===== config.mk =====
export PLATFORM = ihp-sg13g2
export DESIGN_NAME = if_stage
export DESIGN_NICKNAME = d
export VERILOG_FILES = /design/src/rtl/if_stage.sv
export SDC_FILE = /design/constraint.sdc
export NUM_CORES = 1
export LEC_CHECK = 0
export BUFFER_PORTS_ARGS = -buffer_cell sg13g2_buf_4
export CORE_MARGIN = 20
export CORE_UTILIZATION = 45
export DETAILED_ROUTE_END_ITERATION = 6
export PLACE_DENSITY_LB_ADDON = 0.15
export RECOVER_POWER = 25
export REMOVE_ABC_BUFFERS = 1
export SLEW_MARGIN = 30
export SYNTH_ARGS = -nofsm -noshare
export SYNTH_HDL_FRONTEND = slang
export SYNTH_SLANG_ARGS = --single-unit

===== constraint.sdc =====
create_clock -name clk -period 2.4 [get_ports clk]
set_input_delay 0.24 -clock clk [delete_from_list [all_inputs] [get_ports clk]]
set_output_delay 0.24 -clock clk [all_outputs]
set_load 0.02 [all_outputs]

===== src/rtl/if_stage.sv =====
`default_nettype none
// ============================================================================
// Module  : if_stage
// Purpose : Instruction-fetch stage of the 5-stage MIPS pipeline. Owns the
//           fetch PC and runs a req/ack handshake to a variable-latency
//           instruction memory. Holds at most one returned instruction that
//           decode could not yet accept. Drives the IF/ID pipeline register
//           and obeys stall (if_en/id_en), flush (id_rst) and PC redirects.
// Ports   :
//   clk, rst            clock, synchronous active-high reset
//   if_rst              IF-stage reset from the controller (same effect as rst)
//   if_en, id_en        IF-stage enable / IF-ID register enable (0 = stall)
//   id_rst              IF/ID flush, loads a bubble
//   redirect_valid/pc   one-cycle PC redirect request and word-aligned target
//   imem_req/addr       instruction memory request and registered address
//   imem_ack/rdata      memory response strobe and instruction word
//   inst_id/pc_id       IF/ID instruction word and its address
//   valid_id            IF/ID holds a real instruction
//   fetch_bubble        ID takes a bubble this cycle because nothing was ready
//   bubble_cnt          saturating count of fetch_bubble cycles
// Revision: 1.0 - initial release
// ============================================================================
module if_stage #(
  parameter logic [31:0] RESET_PC = 32'h0000_0000,
  parameter logic [31:0] NOP_INST = 32'h0000_0000
) (
  input  logic        clk,
  input  logic        rst,
  input  logic        if_rst,
  input  logic        if_en,
  input  logic        id_en,
  input  logic        id_rst,
  input  logic        redirect_valid,
  input  logic [31:0] redirect_pc,
  output logic        imem_req,
  output logic [31:0] imem_addr,
  input  logic        imem_ack,
  input  logic [31:0] imem_rdata,
  output logic [31:0] inst_id,
  output logic [31:0] pc_id,
  output logic        valid_id,
  output logic        fetch_bubble,
  output logic [15:0] bubble_cnt
);

  // FETCH: a request is open at imem_addr.
  // KILL : the open request is wrong-path; its response is dropped.
  // FULL : no request open; one instruction waits in the buffer.
  typedef enum logic [1:0] {
    S_FETCH = 2'd0,
    S_KILL  = 2'd1,
    S_FULL  = 2'd2
  } state_e;

  state_e      state_q, state_d;
  logic [31:0] pc_f_q, pc_f_d;
  logic [31:0] addr_q, addr_d;
  logic [31:0] buf_inst_q, buf_inst_d;
  logic [31:0] buf_pc_q, buf_pc_d;
  logic [31:0] inst_id_q, inst_id_d;
  logic [31:0] pc_id_q, pc_id_d;
  logic        valid_id_q, valid_id_d;
  logic [15:0] bubble_cnt_q, bubble_cnt_d;

  logic        reset;
  logic        consume;
  logic        avail;
  logic [31:0] avail_inst;
  logic [31:0] avail_pc;
  logic [31:0] pc_plus4;
  logic        starved;

  assign reset    = rst | if_rst;
  assign consume  = if_en & id_en & ~id_rst;
  assign pc_plus4 = pc_f_q + 32'd4;

  // Fetch FSM next state. The buffer is occupied exactly when in FULL, so
  // leaving FULL is what empties it. redirect_valid is a one-cycle pulse and
  // is honoured ahead of consume in every state so it is never lost.
  always_comb begin
    state_d    = state_q;
    pc_f_d     = pc_f_q;
    addr_d     = addr_q;
    buf_inst_d = buf_inst_q;
    buf_pc_d   = buf_pc_q;
    avail      = 1'b0;
    avail_inst = buf_inst_q;
    avail_pc   = buf_pc_q;

    case (state_q)
      S_FETCH: begin
        if (imem_ack) begin
          if (redirect_valid) begin
            pc_f_d = redirect_pc;
            addr_d = redirect_pc;
          end else begin
            avail      = 1'b1;
            avail_inst = imem_rdata;
            avail_pc   = addr_q;
            pc_f_d     = pc_plus4;
            if (consume) begin
              // Launch the next request immediately: zero-bubble streaming.
              addr_d = pc_plus4;
            end else begin
              buf_inst_d = imem_rdata;
              buf_pc_d   = addr_q;
              state_d    = S_FULL;
            end
          end
        end else if (redirect_valid) begin
          // The open request must complete before a new address may be
          // presented, so imem_addr is left alone here.
          pc_f_d  = redirect_pc;
          state_d = S_KILL;
        end
      end

      S_KILL: begin
        if (redirect_valid) begin
          pc_f_d = redirect_pc;
        end
        if (imem_ack) begin
          addr_d  = redirect_valid ? redirect_pc : pc_f_q;
          state_d = S_FETCH;
        end
      end

      S_FULL: begin
        if (redirect_valid) begin
          pc_f_d  = redirect_pc;
          addr_d  = redirect_pc;
          state_d = S_FETCH;
        end else begin
          avail = 1'b1;
          if (consume) begin
            addr_d  = pc_f_q;
            state_d = S_FETCH;
          end
        end
      end

      default: begin
        state_d = S_FETCH;
      end
    endcase
  end

  // IF/ID register next state. Every bubble leaves pc_id untouched; only a
  // bubble caused by an empty fetch path (not a stall or flush) is starved.
  always_comb begin
    inst_id_d  = inst_id_q;
    pc_id_d    = pc_id_q;
    valid_id_d = valid_id_q;
    starved    = 1'b0;

    if (id_rst) begin
      inst_id_d  = NOP_INST;
      valid_id_d = 1'b0;
    end else if (id_en) begin
      if (!if_en) begin
        inst_id_d  = NOP_INST;
        valid_id_d = 1'b0;
      end else if (avail) begin
        inst_id_d  = avail_inst;
        pc_id_d    = avail_pc;
        valid_id_d = 1'b1;
      end else begin
        inst_id_d  = NOP_INST;
        valid_id_d = 1'b0;
        starved    = 1'b1;
      end
    end
  end

  assign fetch_bubble = starved & ~reset;

  always_comb begin
    bubble_cnt_d = bubble_cnt_q;
    if (fetch_bubble && (bubble_cnt_q != 16'hFFFF)) begin
      bubble_cnt_d = bubble_cnt_q + 16'd1;
    end
  end

  always_ff @(posedge clk) begin
    if (reset) begin
      state_q      <= S_FETCH;
      pc_f_q       <= RESET_PC;
      addr_q       <= RESET_PC;
      buf_inst_q   <= 32'h0000_0000;
      buf_pc_q     <= 32'h0000_0000;
      inst_id_q    <= NOP_INST;
      pc_id_q      <= 32'h0000_0000;
      valid_id_q   <= 1'b0;
      bubble_cnt_q <= 16'h0000;
    end else begin
      state_q      <= state_d;
      pc_f_q       <= pc_f_d;
      addr_q       <= addr_d;
      buf_inst_q   <= buf_inst_d;
      buf_pc_q     <= buf_pc_d;
      inst_id_q    <= inst_id_d;
      pc_id_q      <= pc_id_d;
      valid_id_q   <= valid_id_d;
      bubble_cnt_q <= bubble_cnt_d;
    end
  end

  assign imem_req   = ((state_q == S_FETCH) || (state_q == S_KILL)) && !reset;
  assign imem_addr  = addr_q;
  assign inst_id    = inst_id_q;
  assign pc_id      = pc_id_q;
  assign valid_id   = valid_id_q;
  assign bubble_cnt = bubble_cnt_q;

endmodule
`default_nettype wire


==> impl_metrics.toml, run 1 <==
[placed_design]
hpwl_um = 38600
dp_slack_ps = 426
numPortBuffers = 186
finalWeightedCongestion = 0.520
post-place-cells = 1731

[finish]
antenna_cells = 0
final_util_pct = 56.6
instances_no_fill = 1765
final_nets = 1837
drive_gt1_share_pct = 8.67
area_growth_pct = 22.5

[sta]
setup_ws_ps = 423
fin_crit_ps = 1980
fmax_mhz = 506
maxSlewViolCount = 0
setup_violations = 0
max-slew-margin-rel_pct = 81.7
hold_viol_final = 0
holdWs_ps = 107
rsz0062_at_grt = "no"
skew_ps = 10.9
worst_slew_pin_slew_ps = 458
fanout_violations = 0
period_share_pct = 82.4

[power_and_ir_drop]
internal-power_mw = 6.93
pwr-share-comb_pct = 6.2
pwr-share-clk_pct = 35.3
cellPowerDensity_nw_per_um2 = 320
total_power_mw = 8.31
swShare_pct = 16.5
p_seq_share_pct = 58.6
p_leak_nw = 1360
power.switching_mw = 1.37
ir_drop_v = 0.00880

[logic_synthesis]
yosysUniqueCellTypes = 35
yosys_warnings = 1
seq_area_frac_synth_pct = 48.7
syn-cell-area_sq_um = 21200
yosys_register_bits = 211
synthCells = 1330
syn_area_per_cell_sq_um = 16.0

[route]
wl_metal2_um = 24600
drt_wl_total_um = 48400
wl_per_cell_um = 27.4
antenna_left = 0
dr_total_vias = 10219
drt_first_pass_iters = 4
dr_wl_metal4_um = 1120
dr.first_iter.drc_count = 451
viasPerCell = 5.79
routed-wl-metal3_um = 22600
drc_errors = 0

[die]
ioPinCount = 187
core_area_sq_um = 45900
taps = 0
die-area_sq_um = 66100
core.rowCount = 56
start_util_pct = 46.2
die_x_um = 257
die_y_um = 257

[clock_tree]
cts_hold_buf = 0
cts_buffers = 32
cts_repair_resize_count = 0
clock_latency_ps = 310
clockBufferDepth = 3
ctsHtreeMaxLevel = 2
clock-sinks = 211
clkSlewWorstSetupHoldPaths_ps = 30
post-cts-setup-buffers = 0
cts_root_buf = "buf_8"
cts_tree = "done"

[run_status]
outcome = "finished clean"

[critical_path]
critical_path_class = "register to register"
cp_max_fo = 8
start_kind = "register"
end_kind = "register"
worstPathRequired_ps = 2580
critPathArrivalTime_ps = 2160

[global_route]
grt_usage_pct = 9.57
grt_overflow = 0
grt_pass1_wl_um = 74900
grt_antenna_before_repair = 0
grt_pass1_vias = 10729
grt_max_degree = 9

[worst_hold_path]
hold_path_class = "primary input to register"

[job]
maxCapViolations = 0
==> synthesized netlist by cell type <==
master,count,area share [%]
or2_1,10,0.43
nor4_1,10,0.51
a22oi_1,41,2.1
nor2_2,1,0.051
o21ai_1,74,3.2
xor2_1,11,0.75
nor2b_1,11,0.47
inv_1,20,0.51
or4_1,6,0.41
a21oi_1,125,5.3
and2_1,26,1.1
xnor2_1,12,0.82
dfrbpq_1,211,49
nor3_1,62,2.7
mux2_1,77,6.6
or3_1,3,0.18
nor4_2,1,0.10
buf_4,13,0.89
buf_8,10,1.1
nand3_1,38,1.6
and4_1,8,0.55
nor2_1,139,4.8
a221oi_1,11,0.75
nand2b_1,28,1.2
nor3_2,1,0.077
buf_16,1,0.21
tiehi,1,0.034
buf_2,49,2.1
nand4_1,29,1.5
nand2_1,199,6.8
and3_1,15,0.90
buf_1,62,2.1
nand3b_1,4,0.24
a21o_1,20,1.2
a21oi_2,1,0.068
==> area by class of cell <==
cell class	instances	area (sq um)
Fill cell	2629	19900
Inverter	20	109
Sequential cell	211	10300
Clock buffer	34	1430
Timing Repair Buffer	326	3170
Tie cell	211	1530
Multi-Input combinational cell	963	9410
==> layout by cell type, fill, tap and decap left out, types with 12 or more instances in the layout <==
| cell | synthesis | routed |
|---|---|---|
| o21ai_1 | 74 | 74 |
| dfrbpq_1 | 211 | 211 |
| nand4_1 | 29 | 29 |
| nor2_1 | 139 | 139 |
| a22oi_1 | 41 | 41 |
| a21o_1 | 20 | 20 |
| xnor2_1 | 12 | 12 |
| and3_1 | 15 | 15 |
| mux2_1 | 77 | 77 |
| nand3_1 | 38 | 38 |
| buf_4 | 13 | 106 |
| nand2_1 | 199 | 199 |
| buf_1 | 62 | 210 |
| nand2b_1 | 28 | 28 |
| nor3_1 | 62 | 62 |
| a21oi_1 | 125 | 125 |
| inv_1 | 20 | 20 |
| and2_1 | 26 | 26 |
| buf_16 | 1 | 29 |
| tiehi | 1 | 211 |
==> per-layer routing <==
| metal | vias up | global-route usage (%) | share of wire, % |
|---|---|---|---|
| Metal5 | - | 0 | 0 |
| Metal4 | 0 | 0.0593 | 2.3 |
| Metal3 | 162 | 16.1 | 47 |
| Metal2 | 4664 | 22.8 | 51 |
| Metal1 | 5393 | - | - |
==> final timing paths <==
kind	startpoint	end	slack [ps]	depth (start not counted)
max reg2reg	state_q[0]$_SDFFE_PP0P_	buf_pc_q[13]$_SDFFE_PP0P_	420	8
min	imem_rdata[15]	buf_inst_q[15]$_SDFFE_PP0P_	110	3
min reg2reg	buf_pc_q[11]$_SDFFE_PP0P_	buf_pc_q[11]$_SDFFE_PP0P_	290	2
max	state_q[0]$_SDFFE_PP0P_	buf_pc_q[13]$_SDFFE_PP0P_	420	8
==> flip-flops by register name, indices dropped and copies added (netlist names) <==
register	count
inst_id	32
imem_addr	32
valid_id	1
pc_f_q	32
buf_inst_q	32
state_q	2
buf_pc_q	32
pc_id	32
bubble_cnt	16
==> power by group through the flow <==
stage	registers (mW)	logic, mW	clock network [mW]
after detailed placement	4.91	0.514	0
after CTS	4.87	0.516	2.96
after global routing	4.87	0.572	3.08
after global placement	4.91	0.510	0
after floorplan	4.91	0.277	0
final	4.87	0.513	2.93
==> kinds of logic after synthesis <==
kind of cell	after synthesis	share of synthesized area, %
compound gates	272	12.6
xor+xnor	23	1.57
buf+inv	155	6.94
flops	211	48.7
mux	77	6.58
other cells	1	0.0342
simple gates	591	23.5
==> through the flow <==
step | TNS, ps | cell area [sq um]
floorplan | -85580 | 21400
CTS | 0 | 26600
finish | 0 | 26000
global route | 0 | 26000
detailed placement | 0 | 25100
global placement | 0 | 25100
==> critical path, cell delays in order (launching register included) <==
cell and delay (ps):
dfrbpq_1 220, buf_1 160, or2_1 200, nor2_1 330
nand2_1 360, buf_2 240, buf_1 180, nand2_1 80
a21oi_1 70
Note: power is estimated with default switching activity, not from simulation.
==> run 2, diff against run 1 <==
Clock period 2.4 ns to 1.61 ns, I/O delays scaled along.
==> run 2 against run 1 <==
  * Core utilization rose by 1.2 points
  * Non-clock buffer count up 47
  * Setup slack lost 330 ps
  * Clock skew decreased by 2.3 ps
  * Wire length down 0.70%
  * Design area up 2.1%
  * Critical endpoint is now pc_f_q[26]$_SDFFE_PP0P_
==> impl_metrics.toml, run 2 (synthesis gave the netlist of run 1 again) <==
[run_status]
outcome = "finished clean"

[clock_tree]
clkSlewWorstSetupHoldPaths_ps = 30
cts_tree = "done"
ctsHtreeMaxLevel = 2
clock_latency_ps = 310
clock-sinks = 211
cts_buffers = 32
cts_root_buf = "buf_8"
clockBufferDepth = 3

[critical_path]
worstPathRequired_ps = 1790
r2r-end = "pc_f_q[26]$_SDFFE_PP0P_"
start_kind = "register"
r2r_slack_ps = 90
reg2reg_from = "pc_f_q[11]$_SDFFE_PP0P_"
ff2ff_path_depth = 7
cp_max_fo = 6
critical_path_class = "register to register"
end_kind = "register"
critPathArrivalTime_ps = 1700

[finish]
final_cell_mix = "226 x buf_1, 211 x dfrbpq_1, 211 x tiehi"
instances_no_fill = 1812
area_growth_pct = 25.0
drive_gt1_share_pct = 10.2
antenna_cells = 0
final_util_pct = 57.8
final_common_cell = "buf_1"
final_nets = 1884

[die]
taps = 0
core_area_sq_um = 45900
die-area_sq_um = 66100
die_y_um = 257
start_util_pct = 46.2
core.rowCount = 56
die_x_um = 257
ioPinCount = 187

[worst_hold_path]
holdPathEnd = "buf_inst_q[25]$_SDFFE_PP0P_"
hold_depth = 3
hold_path_class = "primary input to register"
hold_start = "imem_rdata[25]"

[placed_design]
hpwl_um = 38600
finalWeightedCongestion = 0.531
post-place-cells = 1772
numPortBuffers = 186
dp_slack_ps = 12.4

[global_route]
grt_usage_pct = 9.52
grt_max_degree = 9
grt_pass1_vias = 10818
grt_overflow = 0
grt_pass1_wl_um = 74600
grt_antenna_before_repair = 0

[route]
drc_errors = 0
dr_total_vias = 10248
dr_wl_metal4_um = 1110
routed-wl-metal3_um = 22500
antenna_left = 0
wl_per_cell_um = 26.5
drt_first_pass_iters = 5
wl_metal2_um = 24400
drt_wl_total_um = 48000
dr.first_iter.drc_count = 500
viasPerCell = 5.66

[sta]
fmax_mhz = 658
worst_slew_pin_slew_ps = 563
setup_ws_ps = 89.2
maxSlewViolCount = 0
rsz0062_at_grt = "no"
period_share_pct = 94.5
holdWs_ps = 31.4
max-slew-margin-rel_pct = 77.5
hold_viol_final = 0
fanout_violations = 0
skew_ps = 8.58
setup_violations = 0
fin_crit_ps = 1520

[job]
maxCapViolations = 0

[power_and_ir_drop]
p_leak_nw = 1330
cellPowerDensity_nw_per_um2 = 469
ir_drop_v = 0.0139
run 2: cell count changes in the layout (fill, tap and decap cells not counted):
cell	previous run	this run
buf_2	8	25
buf_1	210	226
buf_4	106	112
buf_8	6	12
dlygate4sd3_1	0	3
dlygate4sd2_1	1	0
nand2_1	199	198
nand2_2	0	1
nor2_1	139	138
nor2_2	1	2
run 2: worst max-delay path by stage:
stage | startpoint | to | cells past startpoint
after floorplan | state_q[1]$_SDFFE_PP0P_ | buf_inst_q[0]$_SDFFE_PP0P_ | 5
after global placement | id_rst | imem_addr[28]$_SDFFE_PP0P_ | 9
after detailed placement | id_rst | imem_addr[28]$_SDFFE_PP0P_ | 9
after CTS | state_q[1]$_SDFFE_PP0P_ | imem_addr[28]$_SDFFE_PP0P_ | 9
after global routing | pc_f_q[13]$_SDFFE_PP0P_ | imem_addr[26]$_SDFFE_PP0P_ | 5
final | pc_f_q[11]$_SDFFE_PP0P_ | pc_f_q[26]$_SDFFE_PP0P_ | 7
run 2: cell type report:
type / count / area, sq um
inverters: 20 / 109
multi-input cells: 963 / 9410
fillers: 2606 / 19400
clock buffers: 34 / 1430
repair buffers: 373 / 3710
flip-flops and latches: 211 / 10300
tie cells: 211 / 1530
run 2: timing repair:
action                                  in CTS  in global routing
hold buffers                                 3                  0
resized for setup                            0                  6
endpoints found under the setup margin       0                 21
setup buffers                                0                  4
endpoints found under the hold margin        3                  0
run 2: where the power goes:
part | internal (mW) | switching [mW]
clock network | 2.83 | 1.56
logic | 0.340 | 0.466
registers | 7.20 | 0.0521
total | 10.4 | 2.08
run 2: worst max-delay path: stages (launching register included):
cell      delay (ps)
dfrbpq_1         250
nand3_1          210
nor4_2           280
buf_2            150
buf_1             80
nand4_1          180
mux2_1           180
a21oi_1           70
run 2: per-layer routing:
layer   up-vias  GRT usage [%]  part of all wire, %
Metal5        -              0               0.0062
Metal4        2          0.198                  2.3
Metal3      178           16.1                   47
Metal2     4582           22.5                   51
Metal1     5486              -                    -
run 2: per-stage QoR:
step / area, sq um / setup TNS [ps] / total power, mW
final: 26500 / 0 / 12.4
after global routing: 26500 / 0 / 12.8
after CTS: 27100 / 0 / 12.5
after detailed placement: 25600 / 0 / 8.11
after global placement: 25600 / 0 / 8.10
after floorplan: 21400 / -218560 / 7.73
